File: src/rtl/ula_multiciclo_if.sv
// Handshake and data bundle between the control unit and the multicycle ALU.
interface ula_multiciclo_if #(
   parameter int WIDTH = 8
);
   logic             enable;
   logic [3:0]       opcode;
   logic [WIDTH-1:0] regA;
   logic [WIDTH-1:0] regB;
   logic [WIDTH-1:0] saidaULA;
   logic [WIDTH-1:0] saidaAlta;
   logic             busy;
   logic             pronto;
   logic             zero;
   logic             carry;
   logic             overflow;
   logic             erroDiv;

   modport master (
      output enable, opcode, regA, regB,
      input  saidaULA, saidaAlta, busy, pronto, zero, carry, overflow, erroDiv
   );

   modport slave (
      input  enable, opcode, regA, regB,
      output saidaULA, saidaAlta, busy, pronto, zero, carry, overflow, erroDiv
   );
endinterface

File: src/rtl/ula_multiciclo.sv
// Multicycle ALU: single-cycle logic/add/sub, iterative shift-add multiply
// and restoring divide, with enable/busy/pronto handshake and status flags.
module ula_multiciclo #(
   parameter int WIDTH = 8
) (
   input logic             clock,
   input logic             reset,
   ula_multiciclo_if.slave bus
);
   localparam int            CW   = $clog2(WIDTH + 1);
   localparam logic [CW-1:0] LAST = CW'(WIDTH - 1);

   localparam logic [3:0] OP_ZERO = 4'b0000;
   localparam logic [3:0] OP_ADD  = 4'b0001;
   localparam logic [3:0] OP_SUB  = 4'b0010;
   localparam logic [3:0] OP_MUL  = 4'b0011;
   localparam logic [3:0] OP_DIV  = 4'b0100;
   localparam logic [3:0] OP_AND  = 4'b0101;
   localparam logic [3:0] OP_OR   = 4'b0110;
   localparam logic [3:0] OP_NOT  = 4'b0111;
   localparam logic [3:0] OP_XOR  = 4'b1000;
   localparam logic [3:0] OP_XNOR = 4'b1001;
   localparam logic [3:0] OP_PSA  = 4'b1010;
   localparam logic [3:0] OP_PSB  = 4'b1011;

   typedef enum logic {OCIOSO, ITERA} state_t;

   state_t           state;
   logic [CW-1:0]    cnt;
   logic             op_div;
   logic [WIDTH-1:0] a_reg;
   logic [WIDTH-1:0] b_reg;
   // MUL: work_hi = running high half, work_lo = multiplier shifting out / product low.
   // DIV: work_hi = partial remainder, work_lo = dividend shifting out / quotient in.
   logic [WIDTH-1:0] work_hi;
   logic [WIDTH-1:0] work_lo;

   logic [WIDTH:0]   add_full;
   logic [WIDTH:0]   sub_full;
   logic [WIDTH-1:0] sc_res;
   logic             sc_carry;
   logic             sc_ovf;
   logic             is_multi;
   logic             is_nop;

   logic [WIDTH:0]   mul_sum;
   logic [WIDTH:0]   div_shift;
   logic [WIDTH:0]   div_trial;
   logic [WIDTH-1:0] step_hi;
   logic [WIDTH-1:0] step_lo;

   // Single-cycle result and flags straight from the bus operands
   always_comb begin
      add_full = {1'b0, bus.regA} + {1'b0, bus.regB};
      sub_full = {1'b0, bus.regA} - {1'b0, bus.regB};
      sc_res   = '0;
      sc_carry = 1'b0;
      sc_ovf   = 1'b0;
      is_multi = (bus.opcode == OP_MUL) || (bus.opcode == OP_DIV);
      is_nop   = (bus.opcode[3:2] == 2'b11);
      case (bus.opcode)
         OP_ZERO: sc_res = '0;
         OP_ADD: begin
            sc_res   = add_full[WIDTH-1:0];
            sc_carry = add_full[WIDTH];
            sc_ovf   = (bus.regA[WIDTH-1] == bus.regB[WIDTH-1]) &&
                       (add_full[WIDTH-1] != bus.regA[WIDTH-1]);
         end
         OP_SUB: begin
            sc_res   = sub_full[WIDTH-1:0];
            sc_carry = sub_full[WIDTH];   // borrow: wraps only when A < B
            sc_ovf   = (bus.regA[WIDTH-1] != bus.regB[WIDTH-1]) &&
                       (sub_full[WIDTH-1] != bus.regA[WIDTH-1]);
         end
         OP_AND:  sc_res = bus.regA & bus.regB;
         OP_OR:   sc_res = bus.regA | bus.regB;
         OP_NOT:  sc_res = ~bus.regA;
         OP_XOR:  sc_res = bus.regA ^ bus.regB;
         OP_XNOR: sc_res = ~(bus.regA ^ bus.regB);
         OP_PSA:  sc_res = bus.regA;
         OP_PSB:  sc_res = bus.regB;
         default: sc_res = '0;
      endcase
   end

   // One multiply or divide step applied to the working registers
   always_comb begin
      mul_sum   = {1'b0, work_hi} + (work_lo[0] ? {1'b0, a_reg} : '0);
      div_shift = {work_hi, work_lo[WIDTH-1]};
      div_trial = div_shift - {1'b0, b_reg};
      if (op_div) begin
         if (!div_trial[WIDTH]) begin
            step_hi = div_trial[WIDTH-1:0];
            step_lo = {work_lo[WIDTH-2:0], 1'b1};
         end else begin
            step_hi = div_shift[WIDTH-1:0];
            step_lo = {work_lo[WIDTH-2:0], 1'b0};
         end
      end else begin
         step_hi = mul_sum[WIDTH:1];
         step_lo = {mul_sum[0], work_lo[WIDTH-1:1]};
      end
   end

   // Control FSM with registered results, flags and handshake outputs
   always_ff @(posedge clock) begin
      if (reset) begin
         state         <= OCIOSO;
         cnt           <= '0;
         op_div        <= 1'b0;
         a_reg         <= '0;
         b_reg         <= '0;
         work_hi       <= '0;
         work_lo       <= '0;
         bus.saidaULA  <= '0;
         bus.saidaAlta <= '0;
         bus.busy      <= 1'b0;
         bus.pronto    <= 1'b0;
         bus.zero      <= 1'b0;
         bus.carry     <= 1'b0;
         bus.overflow  <= 1'b0;
         bus.erroDiv   <= 1'b0;
      end else begin
         bus.pronto <= 1'b0;
         case (state)
            OCIOSO: begin
               if (bus.enable) begin
                  if (is_multi) begin
                     state    <= ITERA;
                     bus.busy <= 1'b1;
                     cnt      <= '0;
                     op_div   <= (bus.opcode == OP_DIV);
                     a_reg    <= bus.regA;
                     b_reg    <= bus.regB;
                     work_hi  <= '0;
                     work_lo  <= (bus.opcode == OP_DIV) ? bus.regA : bus.regB;
                  end else begin
                     bus.pronto <= 1'b1;
                     if (!is_nop) begin
                        bus.saidaULA  <= sc_res;
                        bus.saidaAlta <= '0;
                        bus.zero      <= (sc_res == '0);
                        bus.carry     <= sc_carry;
                        bus.overflow  <= sc_ovf;
                        bus.erroDiv   <= 1'b0;
                     end
                  end
               end
            end
            ITERA: begin
               work_hi <= step_hi;
               work_lo <= step_lo;
               cnt     <= cnt + 1'b1;
               if (cnt == LAST) begin
                  state        <= OCIOSO;
                  bus.busy     <= 1'b0;
                  bus.pronto   <= 1'b1;
                  bus.carry    <= 1'b0;
                  if (op_div && (b_reg == '0)) begin
                     bus.saidaULA  <= '1;
                     bus.saidaAlta <= a_reg;
                     bus.zero      <= 1'b0;
                     bus.overflow  <= 1'b0;
                     bus.erroDiv   <= 1'b1;
                  end else begin
                     bus.saidaULA  <= step_lo;
                     bus.saidaAlta <= step_hi;
                     bus.zero      <= (step_lo == '0);
                     bus.overflow  <= !op_div && (step_hi != '0);
                     bus.erroDiv   <= 1'b0;
                  end
               end
            end
            default: state <= OCIOSO;
         endcase
      end
   end
endmodule

File: src/flat_wrapper.sv
// flat-port wrapper written by rule: the top's interface ports become plain ports
module ula_multiciclo_flat 
#(
   parameter int WIDTH = 8
)
  (clock, reset, bus_enable, bus_opcode, bus_regA, bus_regB, bus_saidaULA, bus_saidaAlta, bus_busy, bus_pronto, bus_zero, bus_carry, bus_overflow, bus_erroDiv);
  ula_multiciclo_if #(.WIDTH(WIDTH)) bus_i ();
  input logic clock;
  input logic reset;
  input wire logic [$bits(bus_i.enable)-1:0] bus_enable;
  input wire logic [$bits(bus_i.opcode)-1:0] bus_opcode;
  input wire logic [$bits(bus_i.regA)-1:0] bus_regA;
  input wire logic [$bits(bus_i.regB)-1:0] bus_regB;
  output wire logic [$bits(bus_i.saidaULA)-1:0] bus_saidaULA;
  output wire logic [$bits(bus_i.saidaAlta)-1:0] bus_saidaAlta;
  output wire logic [$bits(bus_i.busy)-1:0] bus_busy;
  output wire logic [$bits(bus_i.pronto)-1:0] bus_pronto;
  output wire logic [$bits(bus_i.zero)-1:0] bus_zero;
  output wire logic [$bits(bus_i.carry)-1:0] bus_carry;
  output wire logic [$bits(bus_i.overflow)-1:0] bus_overflow;
  output wire logic [$bits(bus_i.erroDiv)-1:0] bus_erroDiv;
  assign bus_i.enable = bus_enable;
  assign bus_i.opcode = bus_opcode;
  assign bus_i.regA = bus_regA;
  assign bus_i.regB = bus_regB;
  assign bus_saidaULA = bus_i.saidaULA;
  assign bus_saidaAlta = bus_i.saidaAlta;
  assign bus_busy = bus_i.busy;
  assign bus_pronto = bus_i.pronto;
  assign bus_zero = bus_i.zero;
  assign bus_carry = bus_i.carry;
  assign bus_overflow = bus_i.overflow;
  assign bus_erroDiv = bus_i.erroDiv;
  ula_multiciclo #(.WIDTH(WIDTH)) u_core (.clock(clock), .reset(reset), .bus(bus_i));
endmodule
File: config.mk
export PLATFORM = asap7
export DESIGN_NAME = ula_multiciclo_flat
export DESIGN_NICKNAME = d
export VERILOG_FILES = /design/src/rtl/ula_multiciclo_if.sv /design/src/rtl/ula_multiciclo.sv /design/src/flat_wrapper.sv
export SDC_FILE = /design/constraint.sdc
export NUM_CORES = 1
export LEC_CHECK = 0
export BUFFER_PORTS_ARGS = -buffer_cell BUFx2_ASAP7_75t_R
export CORE_MARGIN = 0.5
export CORE_UTILIZATION = 62
export CORNER = BC
export CTS_CLUSTER_DIAMETER = 40
export DETAILED_ROUTE_END_ITERATION = 8
export HOLD_SLACK_MARGIN = 15.0
export PLACE_DENSITY = 0.83
export SLEW_MARGIN = 40
export SYNTH_ARGS = -nofsm -noshare
export SYNTH_HDL_FRONTEND = slang
export SYNTH_SLANG_ARGS = --single-unit
File: constraint.sdc
# times in ps, capacitances in fF
create_clock -name clock -period 474 [get_ports clock]
set_input_delay 118.5 -clock clock [delete_from_list [all_inputs] [get_ports clock]]
set_output_delay 118.5 -clock clock [all_outputs]
set_load 1 [all_outputs]
File: asap7_excerpts/config.mk
# Some lines of asap7/config.mk
# The design's config.mk overrides what is set with ?=.
export DONT_USE_CELLS          = *x1p*_ASAP7* *xp*_ASAP7*
export DONT_USE_CELLS          += SDF* ICG*
export PLACE_DENSITY ?= 0.60
export MIN_ROUTING_LAYER       ?= M2
export MIN_CLK_ROUTING_LAYER   ?= M4
export MAX_ROUTING_LAYER       ?= M7
File: asap7_excerpts/tech.lef
# Some lines of asap7/lef/asap7_tech_1x_201209.lef
LAYER M2
  TYPE ROUTING ;
  DIRECTION HORIZONTAL ;
  WIDTH 0.018 ;
  PITCH 0.045 0.036 ;
END M2
LAYER M3
  TYPE ROUTING ;
  DIRECTION VERTICAL ;
  PITCH 0.036 ;
  WIDTH 0.018 ;
END M3
LAYER M4
  TYPE ROUTING ;
  DIRECTION HORIZONTAL ;
  PITCH 0.048 ;
  WIDTH 0.024 ;
END M4
LAYER M5
  TYPE ROUTING ;
  DIRECTION VERTICAL ;
  PITCH 0.048 ;
  WIDTH 0.024 ;
END M5
LAYER M6
  TYPE ROUTING ;
  DIRECTION HORIZONTAL ;
  PITCH 0.064 ;
  WIDTH 0.032 ;
END M6
LAYER M7
  TYPE ROUTING ;
  DIRECTION VERTICAL ;
  PITCH 0.064 ;
  WIDTH 0.032 ;
  TYPE ROUTING ;
  DIRECTION VERTICAL ;
END M7
# Some lines of asap7/lef/asap7sc7p5t_28_R_1x_220121a.lef
SITE asap7sc7p5t
  CLASS CORE ;
  SIZE 0.054 BY 0.270 ;
END asap7sc7p5t
File: asap7_excerpts/setRC.tcl
# Some lines of asap7/setRC.tcl
# Resistance in kohm and capacitance in fF, per um of wire. Final timing uses extracted values instead.
set_layer_rc -layer M2 -resistance 4.62311E-02 -capacitance 1.84542E-01
set_layer_rc -layer M3 -resistance 3.63251E-02 -capacitance 1.53955E-01
set_layer_rc -layer M4 -resistance 2.03083E-02 -capacitance 1.89434E-01
set_layer_rc -layer M5 -resistance 1.93005E-02 -capacitance 1.71593E-01
set_layer_rc -layer M6 -resistance 1.18619E-02 -capacitance 1.76146E-01
set_layer_rc -layer M7 -resistance 1.25311E-02 -capacitance 1.47030E-01
set_wire_rc -signal -resistance 3.23151E-02 -capacitance 1.73323E-01
set_wire_rc -clock -resistance 5.13971E-02 -capacitance 1.44549E-01
File: asap7_excerpts/cells.lib
/* An excerpt, not the whole library; the values are those that the flow read. Cells: for some kinds
   of gate, the type with the most total area after synthesis (run 1). It also covers part of the
   worst setup path after synthesis (run 1). Some of that path's arcs have their delay table, in
   full. Units and nominal conditions, the same in each file, are given once. Other cells,
   attributes and tables are omitted. */
/* asap7/lib/NLDM/asap7sc7p5t_AO_RVT_FF_nldm_211120.lib.gz */
library (asap7sc7p5t_AO_RVT_FF_nldm_211120) {
  delay_model : table_lookup;
  capacitive_load_unit (1,ff);
  leakage_power_unit : "1pW";
  time_unit : "1ps";
  voltage_unit : "1V";
  nom_temperature : 0;
  nom_voltage : 0.77;
  operating_conditions (PVT_0P77V_0C) {
    process : 1;
    temperature : 0;
    voltage : 0.77;
  }
  cell (AO21x1_ASAP7_75t_R) {
    area : 0.08748;
    leakage_power () {
      value : 82.0151;
    }
    pin (Y) {
      direction : output;
      function : "(A1 * A2) + (B)";
      max_capacitance : 46.08;
    }
    pin (A1) {
      direction : input;
      capacitance : 0.620008;
    }
    pin (A2) {
      direction : input;
      capacitance : 0.634173;
    }
    pin (B) {
      direction : input;
      capacitance : 0.634463;
    }
  }
}
/* asap7/lib/NLDM/asap7sc7p5t_INVBUF_RVT_FF_nldm_220122.lib.gz */
library (asap7sc7p5t_INVBUF_RVT_FF_nldm_211120) {
  lu_table_template (delay_template_7x7_x1) {
    variable_1 : input_net_transition;
    variable_2 : total_output_net_capacitance;
  }
  cell (BUFx2_ASAP7_75t_R) {
    area : 0.0729;
    pin (Y) {
      direction : output;
      function : "A";
      max_capacitance : 92.16;
      timing () {
        related_pin : "A";
        timing_sense : positive_unate;
        timing_type : combinational;
        cell_rise (delay_template_7x7_x1) {
          index_1 ("5, 10, 20, 40, 80, 160, 320");
          index_2 ("1.44, 2.88, 5.76, 11.52, 23.04, 46.08, 92.16");
          values ( \
            "12.833, 15.1458, 19.2469, 27.0069, 42.2618, 72.6543, 133.354", \
            "14.375, 16.6819, 20.7855, 28.5441, 43.7948, 74.1835, 134.892", \
            "17.1077, 19.4002, 23.4934, 31.2509, 46.5124, 76.8973, 137.61", \
            "20.8177, 23.184, 27.2907, 35.1222, 50.3904, 80.7705, 141.482", \
            "25.6039, 28.1015, 32.3042, 40.0777, 55.4388, 85.8452, 146.558", \
            "31.6728, 34.398, 38.8072, 46.5747, 61.8341, 92.0182, 152.527", \
            "38.4882, 41.6179, 46.4592, 54.3858, 69.8277, 100.137, 160.306" \
          );
        }
      }
    }
    pin (A) {
      direction : input;
      capacitance : 0.577042;
    }
  }
}
/* asap7/lib/NLDM/asap7sc7p5t_SIMPLE_RVT_FF_nldm_211120.lib.gz */
library (asap7sc7p5t_SIMPLE_RVT_FF_nldm_250407) {
  lu_table_template (delay_template_7x7) {
    variable_1 : input_net_transition;
    variable_2 : total_output_net_capacitance;
  }
  cell (AND2x2_ASAP7_75t_R) {
    area : 0.08748;
    cell_leakage_power : 91.3895;
    leakage_power () {
      value : 91.3895;
    }
    pin (Y) {
      direction : output;
      function : "(A * B)";
      max_capacitance : 92.16;
    }
    pin (A) {
      direction : input;
      capacitance : 0.565527;
    }
    pin (B) {
      direction : input;
      capacitance : 0.577011;
    }
  }
  cell (NOR3x1_ASAP7_75t_R) {
    area : 0.16038;
    pin (Y) {
      direction : output;
      function : "(!A * !B * !C)";
      max_capacitance : 46.08;
      timing () {
        related_pin : "A";
        timing_sense : negative_unate;
        timing_type : combinational;
        cell_rise (delay_template_7x7) {
          index_1 ("5, 10, 20, 40, 80, 160, 320");
          index_2 ("0.72, 1.44, 2.88, 5.76, 11.52, 23.04, 46.08");
          values ( \
            "6.5491, 8.56408, 12.4378, 19.9998, 34.9844, 64.8903, 124.518", \
            "7.87921, 9.92119, 13.8058, 21.4021, 36.4334, 66.3029, 125.986", \
            "9.55968, 12.2477, 16.7024, 24.3232, 39.3542, 69.2684, 128.99", \
            "11.7696, 15.2238, 20.8781, 30.1026, 45.3081, 75.283, 134.99", \
            "14.5459, 18.9811, 26.3959, 38.2301, 56.8136, 87.3586, 147.068", \
            "18.1054, 23.7526, 33.2829, 48.5728, 72.8269, 110.281, 171.413", \
            "22.2067, 29.6078, 41.7849, 61.4368, 92.863, 141.954, 217.339" \
          );
        }
      }
    }
    pin (A) {
      direction : input;
      capacitance : 1.43523;
    }
    pin (B) {
      direction : input;
      capacitance : 1.39649;
    }
    pin (C) {
      direction : input;
      capacitance : 1.3572;
    }
  }
  cell (XNOR2x2_ASAP7_75t_R) {
    area : 0.16038;
    cell_leakage_power : 154.365;
    leakage_power () {
      value : 154.365;
    }
    pin (Y) {
      direction : output;
      function : "(A * B) + (!A * !B)";
      max_capacitance : 92.16;
    }
    pin (A) {
      direction : input;
      capacitance : 1.08224;
    }
    pin (B) {
      direction : input;
      capacitance : 1.01434;
    }
  }
}
/* asap7/lib/NLDM/asap7sc7p5t_SEQ_RVT_FF_nldm_220123.lib */
library (asap7sc7p5t_SEQ_RVT_FF_nldm_220123) {
  cell (DFFHQNx1_ASAP7_75t_R) {
    area : 0.2916;
    leakage_power () {
      value : 150.698;
    }
    pin (QN) {
      direction : output;
      function : "IQN";
      max_capacitance : 46.08;
    }
    pin (CLK) {
      direction : input;
      capacitance : 0.52201;
    }
    pin (D) {
      direction : input;
      capacitance : 0.62135;
    }
    ff (IQN,IQNN) {
      clocked_on : "CLK";
      next_state : "!D";
    }
  }
}
# The excerpt's cells in the synthesized netlist (run 1)
# synth_cells_by_type
lib_cell	n	area_um2
DFFHQNx1	60	17.496
AND2x2	60	5.249
XNOR2x2	31	4.972
AO21x1	52	4.549
BUFx2	56	4.082
NOR3x1	2	0.321
types not in the excerpt (39)	478	49.397
total	739	86.066

# Worst setup path after synthesis (run 1), arc by arc
# Ideal clock, no wire load.
# synth_launch
path_type	input to register
input_arrival_ps	118.5
# synth_arcs
lib_cell	pins	edge_in_out	input_transition_ps	output_load_fF	arc_delay_ps
BUFx2	A -> Y	rise -> rise	0.0	6.14	18.2
INVx1	A -> Y	rise -> fall	21.1	4.48	18.5
FAx1	B -> CON	fall -> rise	25.6	1.76	26.5
MAJx2	C -> Y	rise -> rise	37.4	1.07	22.0
MAJx2	C -> Y	rise -> rise	8.4	2.61	20.0
MAJx2	C -> Y	rise -> rise	12.8	1.07	18.1
MAJx2	C -> Y	rise -> rise	8.4	1.65	18.3
FAx1	CI -> CON	rise -> fall	10.0	2.84	21.3
FAx1	CON -> SN	fall -> rise	36.7	0.68	15.8
INVx1	A -> Y	rise -> fall	26.0	0.44	6.8
AO32x1	B2 -> Y	fall -> fall	8.2	0.53	21.2
AO221x1	C -> Y	fall -> fall	8.0	2.66	27.8
NOR3x1	A -> Y	fall -> rise	18.1	0.63	8.9
AND4x1	D -> Y	rise -> rise	13.1	0.63	22.1
AO21x1	A2 -> Y	rise -> rise	10.0	0.44	12.9
OA211x2	B -> Y	rise -> rise	6.3	0.62	18.6
# synth_path_end
t_arrival_ps	415.7
required_ps	458.8
setup_slack_ps	43.1

==> metrics.yaml, run 1 <==
power:
  pwr-share-comb_pct: 27.3
  p_sw_uw: 174
  clkPwrFrac_pct: 38.9
  seq_power_share_pct: 33.8
  vdd_drop_max_mv: 2.62
  leakage_nw: 62.0
  power.internal_uw: 439
  sw_frac_of_total_pct: 28.4
  power_density_nw_per_um2: 6780
synthesis:
  yosysUniqueCellTypes: 45
  synthTopCellsByArea: "DFFHQNx1 (20%), AND2x2 (6.1%), XNOR2x2 (5.8%)"
  syn-num-nets: 769
  ys_seq_elements: 60
  synth_warnings: 1
  synth_cells: 739
  synth_top_cell_area_share_pct: 20.3
  synth_most_common_cell: "INVx1"
  async_reset_ff_share_pct: 0
  synth-seq-area-share_pct: 20.3
  syn_area_um2: 86.1
  synth_area_per_cell_um2: 0.116
  ys.flop_type: "DFFHQNx1"
  synthTopCellsByCount: "INVx1 (76), AND2x2 (60), DFFHQNx1 (60)"
  synth_top_area_cell: "DFFHQNx1"
min_path:
  hp-start: "u_core.bus.saidaULA[4]$_SDFFE_PP0P_"
  worstHoldEndpoint: "u_core.bus.saidaULA[4]$_SDFFE_PP0P_"
  hp-class: "reg2reg"
  holdPathStages: 1
cts:
  clock-sinks: 60
  clock_path_buffers: 2
  clk_latency_ps: 48
  tritoncts: "built"
  clkTransAtPathRegs_ps: 17
  clock-root-buffer: "BUFx4"
  cts_made_buffers: 9
  ctsHtreeMaxLevel: 3
  post-cts-setup-buffer-count: 0
  ctsHoldBuffers: 0
  cts_resized: 0
setup_path:
  crit_buf_inv: 3
  crit_path_max_fanout: 8
  ff2ff_path_depth: 9
  cp_cell_sequence: "BUFx2 > INVx1 > FAx1 > MAJx2 > MAJx2 > MAJx2 > MAJx2 > FAx1 > INVx1 > AO32x1 > AO221x1 > NOR3x1 > AND4x1 > AO21x1 > OA211x2"
  critPathSlowestCell: "FAx1"
  critPathTopFamily: "adder cells"
  arrival_ps: 435
  rrSetupSlack_ps: 150
  required_ps: 512
  worstSetupEndpointType: "flip-flop"
  worstSetupPathType: "in2reg"
  start_kind: "primary input"
  r2r_end: "u_core.bus.overflow$_SDFFE_PP0P_"
  reg2reg_from: "u_core.work_hi[5]$_SDFFE_PP0P_"
  crit_top_cell: "MAJx2"
  critPathMaxStageDelay_ps: 40
floorplan:
  fp.dieW_um: 12.8
  die_y_um: 12.8
  pin_count: 45
  row_count: 43
  coreArea_um2: 136
  dieArea_um2: 163
  initial_utilization_pct: 63.3
layout:
  layout-drive-gt1-share_pct: 41.4
  multi_input_area_um2: 60.3
  seqCellArea_um2: 17.5
  area_growth_pct: 5.15
  final_util_pct: 66.5
  nFillCells: 699
  fin_nets: 769
  num_antenna_cells: 0
global_route:
  grt_pass1_wl_um: 3050
  grt_pass1_vias: 6103
  grt_overflow: 0
  grt_max_degree: 36
  track_usage_pct: 14.5
placement:
  dp_hpwl_um: 1430
  port_buffers: 44
  globalplace.congestion: 0.601
sta:
  worst_slew_pin_slew_ps: 167
  max_freq_mhz: 2520
  skew_ps: 3.43
  setup_tns_ps: 0
  slew_violations: 0
  rsz0062_at_grt: "false"
  setup_viol: 0
  slew_headroom_pct: 47.9
  min_period_ps: 397
  hold_viol_final: 0
  whs_ps: 40.5
  period_share_pct: 83.7
run_status:
  status: "finished clean"
route:
  drc: 0
  vias: 6970
  avgRoutedWirePerCell_um: 2.32
  via_per_inst: 8.40
  initialDrtViolationCount: 192
  ant_nets: 0
  drtPass1Iterations: 4
  drt-total-wl_um: 1920
flow_run:
  cap_viol_max_count: 0
==> layout by cell type, fill, tap and decap left out, types with 31 or more instances in the layout <==
master / count
OA21x2: 38
OR3x1: 38
OA211x2: 37
AO21x1: 52
DFFHQNx1: 60
NAND2x1: 37
AND2x2: 60
XNOR2x2: 31
INVx1: 76
BUFx2: 44
==> metal layers <==
layer  routed length (µm)  up-vias  global-route usage (%)
M7                      0        -                       0
M6                      0        0                       0
M5                     42        0                    3.12
M4                    274       54                    4.11
M3                    947      612                    29.0
M2                    659     3711                    34.4
M1                      -     2593                       -
==> through the flow <==
step | power (mW) | cells | worst slack [ps] | instance area [µm²]
after CTS | 0.611 | 830 | 79.8 | 90.5
after detailed placement | 0.379 | 814 | 25.6 | 87.7
after floorplan | 0.361 | 739 | 43.1 | 86.1
after global placement | 0.377 | 814 | 30.6 | 87.7
after global routing | 0.625 | 830 | 65.9 | 90.5
final | 0.613 | 830 | 77.1 | 90.5
==> logic make-up after synthesis <==
family,Yosys count,share of synthesized area [%]
AOI/OAI and AO/OA,222,31.2
xor gates and xnor gates,44,8.22
adders and majority gates,26,4.56
buffers and inverters,141,9.55
DFF,60,20.3
and+or+nand+nor,246,26.1
==> power groups by stage <==
stage / registers [mW] / logic, mW / clock network, mW
finish: 0.207 / 0.167 / 0.239
global route: 0.208 / 0.173 / 0.245
CTS: 0.207 / 0.165 / 0.238
detailed placement: 0.214 / 0.165 / 0
global placement: 0.214 / 0.163 / 0
floorplan: 0.211 / 0.150 / 0
==> how the worst max path moves through the flow <==
stage	endpoint	startpoint	depth (start not counted)
after floorplan	u_core.bus.zero$_SDFFE_PP0P_	bus_regA[1]	15
after global routing	u_core.bus.zero$_SDFFE_PP0P_	bus_regA[1]	15
after global placement	u_core.bus.zero$_SDFFE_PP0P_	bus_regA[1]	15
after detailed placement	u_core.bus.zero$_SDFFE_PP0P_	bus_regA[1]	15
final	u_core.bus.zero$_SDFFE_PP0P_	bus_regA[1]	15
after CTS	u_core.bus.zero$_SDFFE_PP0P_	bus_regA[1]	15
==> area by class of cell <==
cell class              instances  area share, %
well taps                      86           2.77
inverters                      79           3.87
clock inverters                 1          0.113
repair buffers                 51           4.22
clock buffers                  15           3.01
multi-input cells             538           66.7
flip-flops and latches         60           19.3
(Power assumes the default switching activity.)
==> run 2: changes to the inputs <==
- CORE_UTILIZATION: 62 -> 56
- PLACE_DENSITY: 0.83 -> 0.8
- clock period: 474 -> 360 ps (I/O delays scaled with it)
==> metrics.yaml, run 2 (synthesized netlist as in run 1, its figures left out) <==
global_route:
  grt_max_degree: 35  # -2.8%
  grt_pass1_vias: 6290  # +3.1%
  grt_overflow: 0  # unchanged
  grt_pass1_wl_um: 3060  # +0.29%
  track_usage_pct: 13.4  # -1.1 points
cts:
  clock-root-buffer: "BUFx4"
  clock-sinks: 60  # unchanged
  tritoncts: "built"
  cts_resized: 0  # unchanged
  clkTransAtPathRegs_ps: 15  # -2 ps
  clk_latency_ps: 47  # about the same
  ctsHtreeMaxLevel: 3  # unchanged
  clock_path_buffers: 2  # unchanged
  cts_made_buffers: 9  # unchanged
route:
  wl_m4_um: 226  # -18%
  vias: 7040  # +1.0%
  initialDrtViolationCount: 246  # +28%
  ant_nets: 0  # unchanged
  drt-m2-wl_um: 719  # +9.1%
  drc: 0  # unchanged
  drtPass1Iterations: 4  # unchanged
  via_per_inst: 8.03  # -4.4%
  drt-total-wl_um: 1950  # +1.2%
  avgRoutedWirePerCell_um: 2.22  # -4.2%
  wl_m3_um: 971  # +2.5%
setup_path:
  ff2ff_path_depth: 11  # +2
  required_ps: 398  # -114 ps
  start_kind: "primary input"
  arrival_ps: 392  # -43 ps
  rrSetupSlack_ps: 44  # -106 ps
  worstSetupEndpointType: "flip-flop"
  r2r_end: "u_core.bus.overflow$_SDFFE_PP0P_"
  crit_path_max_fanout: 2  # -6
  worstSetupPathType: "in2reg"
  reg2reg_from: "u_core.b_reg[0]$_SDFFE_PP0P_"
sta:
  setup_viol: 0  # unchanged
  slew_headroom_pct: 49.4  # +1.5 points
  setup_tns_ps: 0  # unchanged
  slew_violations: 0  # unchanged
  skew_ps: 2.75  # -0.682 ps
  min_period_ps: 354
  worst_slew_pin_slew_ps: 162  # -4.86 ps
  hold_viol_final: 0  # unchanged
  rsz0062_at_grt: "false"
  period_share_pct: 98.4
  max_freq_mhz: 2820
layout:
  stdcell_area_um2: 94.3  # +4.2%
  layout-drive-gt1-share_pct: 44.7  # +3.3 points
  final_common_cell: "INVx1"
  area_growth_pct: 9.57
  fin_nets: 812  # +5.6%
  finalNonFillerCells: 877  # +5.7%
  nFillCells: 776  # +11%
  final_util_pct: 63.0  # -3.5 points
  layout_common_cells: "INVx1 (75), DFFHQNx1 (60), AND2x2 (59)"
  num_antenna_cells: 0  # unchanged
floorplan:
  coreArea_um2: 150  # +10%
  row_count: 45  # +4.7%
  dieArea_um2: 179  # +9.9%
  initial_utilization_pct: 57.5  # -5.7 points
  pin_count: 45  # unchanged
  die_y_um: 13.4  # +4.8%
  fp.dieW_um: 13.4  # +4.8%
placement:
  dp_hpwl_um: 1510  # +5.6%
  dp_cells: 860  # +5.7%
  globalplace.congestion: 0.586  # -2.4%
  post_dp_cell_area_um2: 91.7  # +4.6%
  port_buffers: 44  # unchanged
flow_run:
  cap_viol_max_count: 0  # unchanged
power:
  leakage_nw: 65.5  # +5.6%
  finalPower_uw: 787  # +28%
  vdd_drop_max_mv: 2.41  # -8.0%
  power_density_nw_per_um2: 8340  # +23%
run_status:
  status: "finished clean"
min_path:
  hp-class: "reg2reg"
  hp-start: "u_core.bus.saidaULA[1]$_SDFFE_PP0P_"
  worstHoldEndpoint: "u_core.bus.saidaULA[1]$_SDFFE_PP0P_"
  holdPathStages: 1  # unchanged
==> run 2: layer usage <==
| metal | vias up | GRT usage (%) | share of wire, % |
|---|---|---|---|
| M7 | - | 0 | 0 |
| M5 | 0 | 2.84 | 1.5 |
| M2 | 3778 | 32.1 | 37 |
| M6 | 0 | 0 | 0 |
| M4 | 42 | 2.84 | 12 |
| M1 | 2679 | - | - |
| M3 | 541 | 27.0 | 50 |
==> run 2: how the worst max path moves through the flow <==
stage / startpoint / endpoint / slack [ps] / cells after the start
finish: bus_regA[0] / u_core.bus.zero$_SDFFE_PP0P_ / 6 / 16
CTS: bus_regA[0] / u_core.bus.saidaULA[6]$_SDFFE_PP0P_ / 9 / 16
floorplan: bus_regB[0] / u_core.bus.zero$_SDFFE_PP0P_ / -31 / 15
global route: bus_regA[0] / u_core.bus.zero$_SDFFE_PP0P_ / 0.3 / 16
global placement: bus_regA[0] / u_core.bus.zero$_SDFFE_PP0P_ / -41 / 16
detailed placement: bus_regA[0] / u_core.bus.zero$_SDFFE_PP0P_ / -45 / 16
==> run 2: per-stage QoR <==
step / hold WS, ps / setup slack (ps)
floorplan: 39.0 / -31.3
global placement: 40.2 / -40.6
detailed placement: 40.5 / -44.7
CTS: 41.1 / 9.24
global route: 42.6 / 0.291
finish: 40.8 / 5.65
==> run 2: final cells by class <==
type	count	area, µm²	area share, %
tap	90	2.62	2.78
inverter	79	3.54	3.76
multi-input combinational	538	60.4	64.1
clock buffer	16	2.48	2.63
timing repair buffer	94	7.76	8.23
sequential	60	17.5	18.6
==> run 2: power breakdown <==
| part | switching (mW) | internal, mW | total [mW] | leakage (nW) |
|---|---|---|---|---|
| clock | 0.0971 | 0.181 | 0.278 | 2.19 |
| sequential | 0.00979 | 0.263 | 0.273 | 9.85 |
| combinational | 0.117 | 0.119 | 0.236 | 53.4 |
==> run 2: worst max-delay path, cell delays in order <==
cell and delay [ps]:
BUFx2 11, INVx1 9, AND2x4 16, FAx1 22
MAJx2 26, MAJx2 20, MAJx2 21, MAJx2 21
FAx1 34, INVx1 7, AO32x1 22, AO221x1 28
NOR3x1 9, AND4x1 22, AO21x1 13, OA211x2 19
==> run 2: what timing repair did <==
item,4_1_cts,5_1_grt
endpoints found under the hold margin,0,0
setup endpoints to repair,0,1
setup buffers,0,1
hold buffers,0,0
==> run 3: changes to the inputs <==
- CORE_ASPECT_RATIO: unset -> 2
==> metrics.yaml, run 3 (synthesized netlist as in run 1, its figures left out) <==
run_status:
  status: "finished clean"
sta:
  setup_tns_ps: 0  # unchanged
  slew_violations: 0  # unchanged
  timing.final.ws_setup_ps: 6.63  # +0.980 ps
  worst_slew_pin_slew_ps: 156  # -5.89 ps
  max_freq_mhz: 2830  # +0.28%
  min_period_ps: 353  # -0.980 ps
  whs_ps: 41.6  # +0.834 ps
  rsz0062_at_grt: "false"
  setup_viol: 0  # unchanged
  skew_ps: 2.65  # -0.101 ps
  slew_headroom_pct: 51.3  # +1.8 points
  hold_viol_final: 0  # unchanged
  period_share_pct: 98.2  # -0.27 points
route:
  initialDrtViolationCount: 200  # -19%
  drt-m2-wl_um: 572  # -20%
  avgRoutedWirePerCell_um: 2.39  # +7.8%
  ant_nets: 0  # unchanged
  wl_m4_um: 152  # -33%
  drtPass1Iterations: 4  # unchanged
  via_per_inst: 7.80  # -2.8%
  wl_m3_um: 1280  # +32%
  drt-total-wl_um: 2200  # +13%
  drc: 0  # unchanged
  vias: 7161  # +1.7%
cts:
  cts_made_buffers: 9  # unchanged
  clock-root-buffer: "BUFx4"
  clock-sinks: 60  # unchanged
  cts_resized: 0  # unchanged
  tritoncts: "built"
  clkTransAtPathRegs_ps: 12  # -3 ps
  ctsHoldBuffers: 0  # unchanged
  post-cts-setup-buffer-count: 0  # unchanged
  ctsHtreeMaxLevel: 3  # unchanged
  clock_path_buffers: 2  # unchanged
  clk_latency_ps: 48  # about the same
layout:
  area_growth_pct: 11.6
  num_antenna_cells: 0  # unchanged
  final_util_pct: 63.9  # +0.87 points
  nFillCells: 792  # +2.1%
  final_common_cell: "INVx1"
  fin_nets: 815  # +0.37%
  layout-drive-gt1-share_pct: 44.9  # +0.21 points
  layout_common_cells: "INVx1 (75), DFFHQNx1 (60), AND2x2 (59)"
global_route:
  grt_pass1_vias: 6820  # +8.4%
  grt_max_degree: 33  # -5.7%
  track_usage_pct: 14.8  # +1.4 points
  grt_overflow: 0  # unchanged
  grt_pass1_wl_um: 3370  # +10%
floorplan:
  initial_utilization_pct: 57.3  # -0.25 points
  die_y_um: 18.5  # +38%
  row_count: 64  # +42%
  dieArea_um2: 181  # +0.84%
  pin_count: 45  # unchanged
  coreArea_um2: 150  # +0.43%
  fp.dieW_um: 9.77  # -27%
power:
  leakage_nw: 66.3  # +1.2%
  power_density_nw_per_um2: 8810  # +5.7%
  vdd_drop_max_mv: 3.25  # +35%
  finalPower_uw: 846  # +7.6%
setup_path:
  critPathTopFamily: "adder cells"
  cp_cell_sequence: "BUFx2 > INVx1 > AND2x4 > FAx1 > MAJx2 > MAJx2 > MAJx2 > MAJx2 > FAx1 > INVx1 > AO32x1 > AO221x1 > NOR3x1 > AND4x1 > AO21x1 > OA211x2"
  crit_top_cell: "MAJx2"
  start_kind: "primary input"
  critPathSlowestCell: "FAx1"
  crit_path_max_fanout: 2  # unchanged
  worstSetupEndpointType: "flip-flop"
  required_ps: 399  # about the same
  crit_buf_inv: 3  # unchanged
  worstSetupPathType: "in2reg"
  critPathMaxStageDelay_ps: 36  # +2 ps
  arrival_ps: 392  # about the same
placement:
  place_worst_setup_slack_ps: -45.9  # -1.23 ps
  port_buffers: 44  # unchanged
  dp_hpwl_um: 1780  # +18%
  globalplace.congestion: 0.626  # +6.8%
min_path:
  hp-class: "reg2reg"
flow_run:
  cap_viol_max_count: 0  # unchanged
[run 3: worst paths after layout]
check,end,cells after the start,start,slack (ps)
setup reg to reg,u_core.bus.overflow$_SDFFE_PP0P_,11,u_core.b_reg[0]$_SDFFE_PP0P_,41
hold reg to reg,u_core.bus.erroDiv$_SDFFE_PP0P_,1,u_core.bus.erroDiv$_SDFFE_PP0P_,42
hold / removal,u_core.bus.erroDiv$_SDFFE_PP0P_,1,u_core.bus.erroDiv$_SDFFE_PP0P_,42
setup / recovery,u_core.bus.zero$_SDFFE_PP0P_,16,bus_regA[0],7
[run 3: layer usage]
metal / track usage [%] / vias to the layer above / share of wire [%]
M1: - / 2684 / -
M2: 23.8 / 3787 / 26
M3: 36.3 / 558 / 58
M4: 1.73 / 130 / 6.9
M5: 8.92 / 2 / 8.5
M6: 0 / 0 / 0
M7: 0 / - / 0
[run 3: power by group]
part	switching [mW]	total, mW	leakage, nW	internal, mW
clock network	0.117	0.332	2.81	0.215
registers	0.00974	0.274	9.85	0.265
logic	0.122	0.240	53.6	0.118
total	0.248	0.846	66.3	0.598
[run 3: worst reg2reg max path: cells and delay by family (launching register included)]
| family | cells | stage delay (ps) |
|---|---|---|
| AND/OR/NAND/NOR | 4 | 117 |
| adder cells (fa/ha/maj) | 2 | 48 |
| flip-flops | 1 | 45 |
| AO/OA/AOI/OAI | 4 | 93 |
| buffers and inverters | 1 | 13 |
[run 3: area by class of cell]
cell class / instances / area, µm² / share of cell area [%]
Clock buffer: 13 / 2.71 / 2.82
Clock inverter: 3 / 0.277 / 0.289
Inverter: 79 / 3.54 / 3.69
Multi-Input combinational cell: 538 / 60.4 / 62.9
Sequential cell: 60 / 17.5 / 18.2
Tap cell: 128 / 3.73 / 3.89
Timing Repair Buffer: 97 / 7.84 / 8.17
[run 3: stage by stage]
stage,instances,area (µm²)
finish,918,96.0
global route,918,96.0
CTS,918,96.0
detailed placement,902,93.0
global placement,902,93.0
floorplan,739,86.4
